$ cat src/rtl/mul_hilo_if.sv
// Operand/control/result bus between the HI/LO issue unit and the Multiplier.
interface mul_hilo_if;
  logic [3:0]  mul_ctrl;
  logic [15:0] mul_a;
  logic [15:0] mul_b;
  logic [31:0] mul_r;
  logic        mul_valid;

  modport master (output mul_ctrl, mul_a, mul_b, input mul_r, mul_valid);
  modport slave  (input mul_ctrl, mul_a, mul_b, output mul_r, mul_valid);
endinterface

$ cat src/rtl/mul_hilo_unit.sv
// Issues multiplies to the Multiplier, captures the product into HI/LO, serves
// mfhi/mflo/mthi/mtlo, stalls the pipeline while busy and flags product timeouts.
module mul_hilo_unit #(
  parameter logic [3:0]  MUL_OP  = 4'b1000,
  parameter logic [3:0]  IDLE_OP = 4'b0000,
  parameter int unsigned MIN_LAT = 2,
  parameter int unsigned TIMEOUT = 64
) (
  input  logic              clk,
  input  logic              rst_n,
  input  logic              mul_req_i,
  input  logic [15:0]       op_a_i,
  input  logic [15:0]       op_b_i,
  mul_hilo_if.master        mul_bus,
  input  logic              rd_en_i,
  input  logic              rd_sel_i,
  output logic [15:0]       rd_data_o,
  input  logic              wr_hi_i,
  input  logic              wr_lo_i,
  input  logic [15:0]       wr_data_i,
  output logic [15:0]       hi_o,
  output logic [15:0]       lo_o,
  output logic              busy_o,
  output logic              stall_o,
  output logic              err_o
);

  localparam int unsigned CNT_W = 8;
  localparam logic [CNT_W-1:0] LAUNCH_END = CNT_W'(MIN_LAT - 1);
  localparam logic [CNT_W-1:0] TIMEOUT_END = CNT_W'(TIMEOUT - 1);

  typedef enum logic [1:0] {
    IDLE   = 2'd0,
    LAUNCH = 2'd1,
    WAIT   = 2'd2
  } state_e;

  state_e           state_q;
  logic [CNT_W-1:0] cnt_q;
  logic [15:0]      hi_q;
  logic [15:0]      lo_q;
  logic [15:0]      mul_a_q;
  logic [15:0]      mul_b_q;
  logic [3:0]       mul_ctrl_q;
  logic             err_q;

  // Stale validity is masked during LAUNCH; product or timeout accepted in WAIT.
  always_ff @(posedge clk or negedge rst_n) begin
    if (!rst_n) begin
      state_q    <= IDLE;
      cnt_q      <= '0;
      hi_q       <= '0;
      lo_q       <= '0;
      mul_a_q    <= '0;
      mul_b_q    <= '0;
      mul_ctrl_q <= IDLE_OP;
      err_q      <= 1'b0;
    end else begin
      case (state_q)
        IDLE: begin
          if (wr_hi_i) hi_q <= wr_data_i;
          if (wr_lo_i) lo_q <= wr_data_i;
          if (mul_req_i) begin
            mul_a_q    <= op_a_i;
            mul_b_q    <= op_b_i;
            mul_ctrl_q <= MUL_OP;
            cnt_q      <= '0;
            state_q    <= LAUNCH;
          end
        end
        LAUNCH: begin
          cnt_q <= cnt_q + CNT_W'(1);
          if (cnt_q == LAUNCH_END) state_q <= WAIT;
        end
        WAIT: begin
          cnt_q <= cnt_q + CNT_W'(1);
          if (mul_bus.mul_valid) begin
            hi_q       <= mul_bus.mul_r[31:16];
            lo_q       <= mul_bus.mul_r[15:0];
            mul_ctrl_q <= IDLE_OP;
            state_q    <= IDLE;
          end else if (cnt_q == TIMEOUT_END) begin
            err_q      <= 1'b1;
            mul_ctrl_q <= IDLE_OP;
            state_q    <= IDLE;
          end
        end
        default: begin
          mul_ctrl_q <= IDLE_OP;
          state_q    <= IDLE;
        end
      endcase
    end
  end

  assign mul_bus.mul_ctrl = mul_ctrl_q;
  assign mul_bus.mul_a    = mul_a_q;
  assign mul_bus.mul_b    = mul_b_q;

  assign hi_o      = hi_q;
  assign lo_o      = lo_q;
  assign err_o     = err_q;
  assign busy_o    = (state_q != IDLE);
  assign stall_o   = busy_o & (mul_req_i | rd_en_i | wr_hi_i | wr_lo_i);
  assign rd_data_o = rd_sel_i ? hi_q : lo_q;

endmodule

$ cat src/flat_wrapper.sv
// flat-port wrapper written by rule: the top's interface ports become plain ports
module mul_hilo_unit_flat 
#(
  parameter logic [3:0]  MUL_OP  = 4'b1000,
  parameter logic [3:0]  IDLE_OP = 4'b0000,
  parameter int unsigned MIN_LAT = 2,
  parameter int unsigned TIMEOUT = 64
)
  (clk, rst_n, mul_req_i, op_a_i, op_b_i, rd_en_i, rd_sel_i, rd_data_o, wr_hi_i, wr_lo_i, wr_data_i, hi_o, lo_o, busy_o, stall_o, err_o, mul_bus_mul_ctrl, mul_bus_mul_a, mul_bus_mul_b, mul_bus_mul_r, mul_bus_mul_valid);
  mul_hilo_if mul_bus_i ();
  input  logic clk;
  input  logic rst_n;
  input  logic mul_req_i;
  input  logic [15:0] op_a_i;
  input  logic [15:0] op_b_i;
  input  logic rd_en_i;
  input  logic rd_sel_i;
  output logic [15:0] rd_data_o;
  input  logic wr_hi_i;
  input  logic wr_lo_i;
  input  logic [15:0] wr_data_i;
  output logic [15:0] hi_o;
  output logic [15:0] lo_o;
  output logic busy_o;
  output logic stall_o;
  output logic err_o;
  output wire logic [$bits(mul_bus_i.mul_ctrl)-1:0] mul_bus_mul_ctrl;
  output wire logic [$bits(mul_bus_i.mul_a)-1:0] mul_bus_mul_a;
  output wire logic [$bits(mul_bus_i.mul_b)-1:0] mul_bus_mul_b;
  input wire logic [$bits(mul_bus_i.mul_r)-1:0] mul_bus_mul_r;
  input wire logic [$bits(mul_bus_i.mul_valid)-1:0] mul_bus_mul_valid;
  assign mul_bus_mul_ctrl = mul_bus_i.mul_ctrl;
  assign mul_bus_mul_a = mul_bus_i.mul_a;
  assign mul_bus_mul_b = mul_bus_i.mul_b;
  assign mul_bus_i.mul_r = mul_bus_mul_r;
  assign mul_bus_i.mul_valid = mul_bus_mul_valid;
  mul_hilo_unit #(.MUL_OP(MUL_OP), .IDLE_OP(IDLE_OP), .MIN_LAT(MIN_LAT), .TIMEOUT(TIMEOUT)) u_core (.clk(clk), .rst_n(rst_n), .mul_req_i(mul_req_i), .op_a_i(op_a_i), .op_b_i(op_b_i), .mul_bus(mul_bus_i), .rd_en_i(rd_en_i), .rd_sel_i(rd_sel_i), .rd_data_o(rd_data_o), .wr_hi_i(wr_hi_i), .wr_lo_i(wr_lo_i), .wr_data_i(wr_data_i), .hi_o(hi_o), .lo_o(lo_o), .busy_o(busy_o), .stall_o(stall_o), .err_o(err_o));
endmodule
$ cat config.mk
export PLATFORM = asap7
export DESIGN_NAME = mul_hilo_unit_flat
export DESIGN_NICKNAME = d
export VERILOG_FILES = /design/src/rtl/mul_hilo_if.sv /design/src/rtl/mul_hilo_unit.sv /design/src/flat_wrapper.sv
export SDC_FILE = /design/constraint.sdc
export NUM_CORES = 1
export LEC_CHECK = 0
export BUFFER_PORTS_ARGS = -buffer_cell BUFx4_ASAP7_75t_R
export CAP_MARGIN = 10
export CORE_MARGIN = 0.5
export CORE_UTILIZATION = 46
export CORNER = BC
export CTS_CLUSTER_SIZE = 28
export DETAILED_ROUTE_END_ITERATION = 8
export PLACE_DENSITY = 0.87
export SKIP_CTS_REPAIR_TIMING = 1
export SLEW_MARGIN = 20
export SYNTH_ARGS = -nofsm -noshare
export SYNTH_HDL_FRONTEND = slang
export SYNTH_SLANG_ARGS = --single-unit
$ cat constraint.sdc
# times in ps, capacitances in fF
create_clock -name clk -period 150 [get_ports clk]
set_input_delay 15 -clock clk [delete_from_list [all_inputs] [get_ports clk]]
set_output_delay 15 -clock clk [all_outputs]
set_load 5 [all_outputs]
==> results of run 1 <==
cell families (layout without fill, tap and decap cells):
kind of cell    count (synthesis)  count (layout)  share of synthesized area
other cells                     2              79                    0.00145
xor+xnor                        2               2                    0.00533
simple gates                   86              88                      0.131
buf+inv                       107             390                      0.102
flops                          76              76                      0.479
compound gates                178             178                      0.281
final cells by class:
class	instances	area, sq um
clock buffer	13	1.52
clock inverter	3	0.233
fill	571	31.6
inverter	73	3.31
multi-input combinational	268	26.1
sequential	76	28.8
tap	84	2.45
tie	79	3.46
timing repair buffer	301	31.1
final timing paths:
check / from / endpoint / slack (ps)
max: u_core.state_q[0]$_DFFE_PN0P_ / u_core.mul_bus.mul_a[14]$_DFFE_PN0P_ / -34
min: mul_bus_mul_r[25] / u_core.hi_o[9]$_DFFE_PN0P_ / 2
max reg2reg: u_core.state_q[0]$_DFFE_PN0P_ / u_core.mul_bus.mul_a[14]$_DFFE_PN0P_ / -34
min reg2reg: u_core.err_o$_DFFE_PN0P_ / u_core.err_o$_DFFE_PN0P_ / 38
max in group asynchronous: rst_n / u_core.hi_o[14]$_DFFE_PN0P_ / 93
min in group asynchronous: rst_n / u_core.lo_o[15]$_DFFE_PN0P_ / 7
flip-flops by register name, summed over array words and instances, names as in the netlist:
signal                   flops
u_core.cnt_q                 8
u_core.mul_bus.mul_b        16
u_core.state_q               2
u_core.mul_bus.mul_a        16
u_core.lo_o                 16
u_core.err_o                 1
u_core.hi_o                 16
u_core.mul_bus.mul_ctrl      1
worst max-delay path, cell delays in order (launching register included):
cell	delay, ps
DFFASRHQNx1	48
BUFx6f	19
NAND2x2	10
BUFx3	14
BUFx6f	12
OR2x6	21
BUFx6f	15
BUFx12f	12
AO21x1	14
where the power goes:
part           leakage, nW  internal (mW)  switching, mW  total, mW
sequential            8.93           1.28          0.162       1.44
combinational         46.3           2.14           2.00       4.14
clock                 1.35          0.252          0.266      0.518
total                 56.6           3.66           2.43       6.09
placed cells by master, fill, tap and decap left out, types with 2 or more instances in the layout:
cell | netlist | routed
OR4x1 | 5 | 5
OR2x2 | 3 | 2
BUFx4f | 0 | 4
AND3x1 | 4 | 3
BUFx8 | 0 | 3
OR5x1 | 2 | 2
NAND2x2 | 3 | 6
DFFASRHQNx1 | 76 | 76
OA211x2 | 4 | 4
BUFx2 | 25 | 67
OA21x2 | 65 | 65
OR3x1 | 6 | 6
BUFx12f | 0 | 3
INVx4 | 0 | 2
INVx3 | 0 | 3
INVx2 | 1 | 3
NAND2x1 | 19 | 18
BUFx4 | 0 | 158
AND2x4 | 0 | 4
BUFx3 | 4 | 29
OAI21x1 | 4 | 4
AO21x1 | 101 | 99
TIELOx1 | 1 | 3
TIEHIx1 | 1 | 76
AOI21x1 | 2 | 2
AND2x2 | 39 | 35
BUFx6f | 5 | 50
NOR2x1 | 2 | 2
AO21x2 | 0 | 2
INVx1 | 72 | 68
metal layers:
layer / track usage / up-vias / share of wire
M7: 0 / - / 0
M6: 0 / 0 / 0
M5: 0.0436 / 0 / 0.040
M4: 0.0406 / 92 / 0.12
M3: 0.236 / 488 / 0.53
M2: 0.243 / 3007 / 0.31
M1: - / 2103 / -
metrics by stage:
stage | total power [mW] | hold WS [ps]
floorplan | 3.95 | -1.90
global placement | 5.00 | 27.3
detailed placement | 5.05 | 26.5
CTS | 5.55 | -23.9
global route | 6.26 | -0.306
finish | 6.09 | 1.54
Yosys cell counts (3+ instances only):
library cell,count
OR3x1,6
AND2x2,39
OAI21x1,4
NAND2x2,3
BUFx3,4
BUFx6f,5
AND3x1,4
OR4x1,5
OR2x2,3
NAND2x1,19
OA21x2,65
INVx1,72
OA211x2,4
AO21x1,101
DFFASRHQNx1,76
BUFx2,25
==> metrics.txt, run 1 <==
share of layout cells above drive strength 1 0.549; critical path class reg2reg; Post-synth ARST share 1.00; Setup WS pre-CTS -19.4 ps; dpl cells 784; H-tree depth 3; largest net degree at the start of global routing 35; antenna-violating nets left 0; total gr overflow 0; Worst-Skew Late Latency 46 ps; Slew @ Worst Pin 117 ps; post-synthesis cell count 451; PD cells 62800 nW/um^2; CTS tree built; Final Non-Filler Cells 897; Worst-path clk slew 18 ps; clk_skew 2.35 ps; Pleak 56.6 nW; CTS root buf BUFx4; Die ar. 155 sq um; first-pass GRT wire length 2220 microns; Final Hold Fails 0; commonest register cell after synthesis DFFASRHQNx1; setup ws final -34.0 ps; Synth area leader DFFASRHQNx1; synthesized area per cell 0.133 sq um; fin nets 896; CTS Buf Count 9; drt drc 0; M3 routed WL 889 microns; Area Overhead vs Synth 61.3%; fin area 97.0 sq um; fmax 5430 MHz; min Tclk post-route 184 ps; failing checks negative setup slack; Die Ht 12.4 microns; Slew Viols, Final 0; io pins 175; ranking of synthesized cells by area DFFASRHQNx1 48%, AO21x1 15%, OA21x2 11%; gr usage total 0.115; Yosys top cell area share 0.479; Fin Setup TNS -1635 ps; Critical Path End Type flop; flip-flop and latch count after synthesis 76; final wirelength 1680 microns; Slew headroom 0.636; Final setup viols 94; vias in the first global route 4924; clk buf depth 2; Yosys warnings 1; DR iter-0 viols 146; Startpoint Class flop; WL M4 201 microns; Initial Util 0.468; core footprint 129 sq um; GPL Wtd Cong 0.555; run status finished, violations left; hold depth 3; Port Buf Inserts 171; Synth Cell Area 60.1 sq um; Critical Path RT 183 ps; post-synthesis sequential area ratio 0.479; DR WL/cell 1.87 microns; period utilization 1.23; crit-path max FO 8; VDD IR-drop max 19.9 mV; RSZ-0062 raised after global routing true; Die W 12.4 microns; post-detail-place hpwl 1120 microns; Placement Rows 42; Unique masters post-synth 28; worst reg2reg path depth 8; final core occ 0.754; Pre-antenna DRT Iters 2; crit path DAT 217 ps; WL M2 520 microns; vias 5690; ANT cells 0; Placed Area 84.4 sq um; routed vias/inst 6.34; CTS sink count 76; worst min path class in2reg; max_cap viols 0
Power figures use the tool's default switching activity.
==> run 2, diff against run 1 <==
clock period = 160 ps   (was 150 ps; I/O delays follow)
==> run 2 against run 1 <==
Wire length shrank 5.4%. Critical path depth shrank 2. The run still ends with negative setup slack unresolved. Largest power group unchanged. Worst setup slack better by 18 ps. Register-to-register slack improved by 18 ps. Largest cell class is now flip-flops and latches.
==> metrics.txt, run 2 (same netlist as run 1, synthesis figures left out) <==
DR iter-0 viols 105; first-pass GRT wire length 2260 microns; Startpoint Class flop; Pre-antenna DRT Iters 4; Pleak 51.6 nW; crit-path max FO 7; run status finished, violations left; Die Ht 12.4 microns; Setup WS pre-CTS -13.2 ps; CTS Buf Count 9; period utilization 1.10; final core occ 0.720; min Tclk post-route 176 ps; CTS tree built; Final setup viols 71; DR WL/cell 1.84 microns; VDD IR-drop max 16.4 mV; reg2reg setup slack -16 ps; Area Overhead vs Synth 53.9%; critical path class reg2reg; antenna-violating nets left 0; post-detail-place hpwl 1110 microns; core footprint 129 sq um; final wirelength 1590 microns; GPL Wtd Cong 0.552; most frequent cells in the layout 160 x BUFx4, 99 x AO21x1, 76 x DFFASRHQNx1, 76 x TIEHIx1, 70 x INVx1; Placement Rows 42; Worst-Skew Late Latency 46 ps; Die ar. 155 sq um; share of layout cells above drive strength 1 0.524; largest net degree at the start of global routing 38; Worst-path clk slew 17 ps; fin nets 862; Critical Path RT 195 ps; FILL cells 573; Die W 12.4 microns; total gr overflow 0; RSZ-0062 raised after global routing true; CTS sink count 76; Critical Path End Type flop; H-tree depth 3; fmax 5680 MHz; dpl cells 781; Setup crit start u_core.state_q[0]$_DFFE_PN0P_; gr usage total 0.115; max_cap viols 0; clk_skew 2.51 ps; vias in the first global route 5052; ANT cells 0; Final Non-Filler Cells 863; drt drc 0; routed vias/inst 6.34; CTS root buf BUFx4; Slew Viols, Final 0; most common cell after layout, fill and taps aside BUFx4; setup ws final -16.2 ps; failing checks negative setup slack; worst reg2reg path startpoint u_core.state_q[0]$_DFFE_PN0P_; worst hold start mul_bus_mul_r[4]; worst min path class in2reg; Slew headroom 0.618; Port Buf Inserts 171; Final Hold Fails 0; PD cells 59500 nW/um^2; crit path DAT 211 ps; Initial Util 0.468; io pins 175; Slew @ Worst Pin 122 ps; Final Power 5.50 mW; vias 5472; clk buf depth 2
-- run 2: cell types whose count changed in the layout (fill, tap and decap cells not counted), sizes merged --
cell  before  now
INV       76   73
BUF      314  283
-- run 2: per-stage QoR --
stage	area (sq um)	TNS, ps	hold WS, ps
6_report	92.5	-340	2.35
2_1_floorplan	64.0	-330	-0.903
5_1_grt	92.5	-630	0.244
3_5_place_dp	84.1	-330	29.6
3_3_place_gp	84.1	-210	27.7
4_1_cts	86.0	-515	-20.0
-- run 2: final timing paths --
check / depth (start not counted) / to
max: 6 / u_core.cnt_q[2]$_DFFE_PN0P_
min: 3 / u_core.lo_o[4]$_DFFE_PN0P_
max reg2reg: 6 / u_core.cnt_q[2]$_DFFE_PN0P_
min reg2reg: 1 / u_core.err_o$_DFFE_PN0P_
max in group asynchronous: 4 / u_core.mul_bus.mul_b[5]$_DFFE_PN0P_
min in group asynchronous: 4 / u_core.lo_o[8]$_DFFE_PN0P_
-- run 2: final cells by class --
| type | instances | area [sq um] | area share |
|---|---|---|---|
| flip-flops and latches | 76 | 28.8 | 0.311 |
| tie cells | 79 | 3.46 | 0.0373 |
| clock buffers | 16 | 1.85 | 0.0200 |
| inverters | 73 | 3.25 | 0.0351 |
| repair buffers | 267 | 27.0 | 0.292 |
| well taps | 84 | 2.45 | 0.0265 |
| multi-input cells | 268 | 25.7 | 0.277 |
-- run 2: critical path, stage by stage, from the launching register on --
cell,delay (ps)
DFFASRHQNx1,47
BUFx6f,19
BUFx3,14
OR2x2,18
OA211x2,30
XNOR2x2,22
AND2x2,14
-- run 2: where the power goes --
group | total (mW) | internal (mW) | switching (mW)
sequential | 1.35 | 1.20 | 0.155
combinational | 3.63 | 1.82 | 1.81
clock | 0.516 | 0.277 | 0.239
total | 5.50 | 3.30 | 2.20
-- run 2: routing by layer --
layer  routed length [microns]  up-vias  global-route usage
M7                           0        -                   0
M4                         193      109              0.0319
M5                          66        0              0.0408
M3                         852      494               0.247
M2                         477     2834               0.241
M6                           0        0                   0
M1                           -     2035                   -
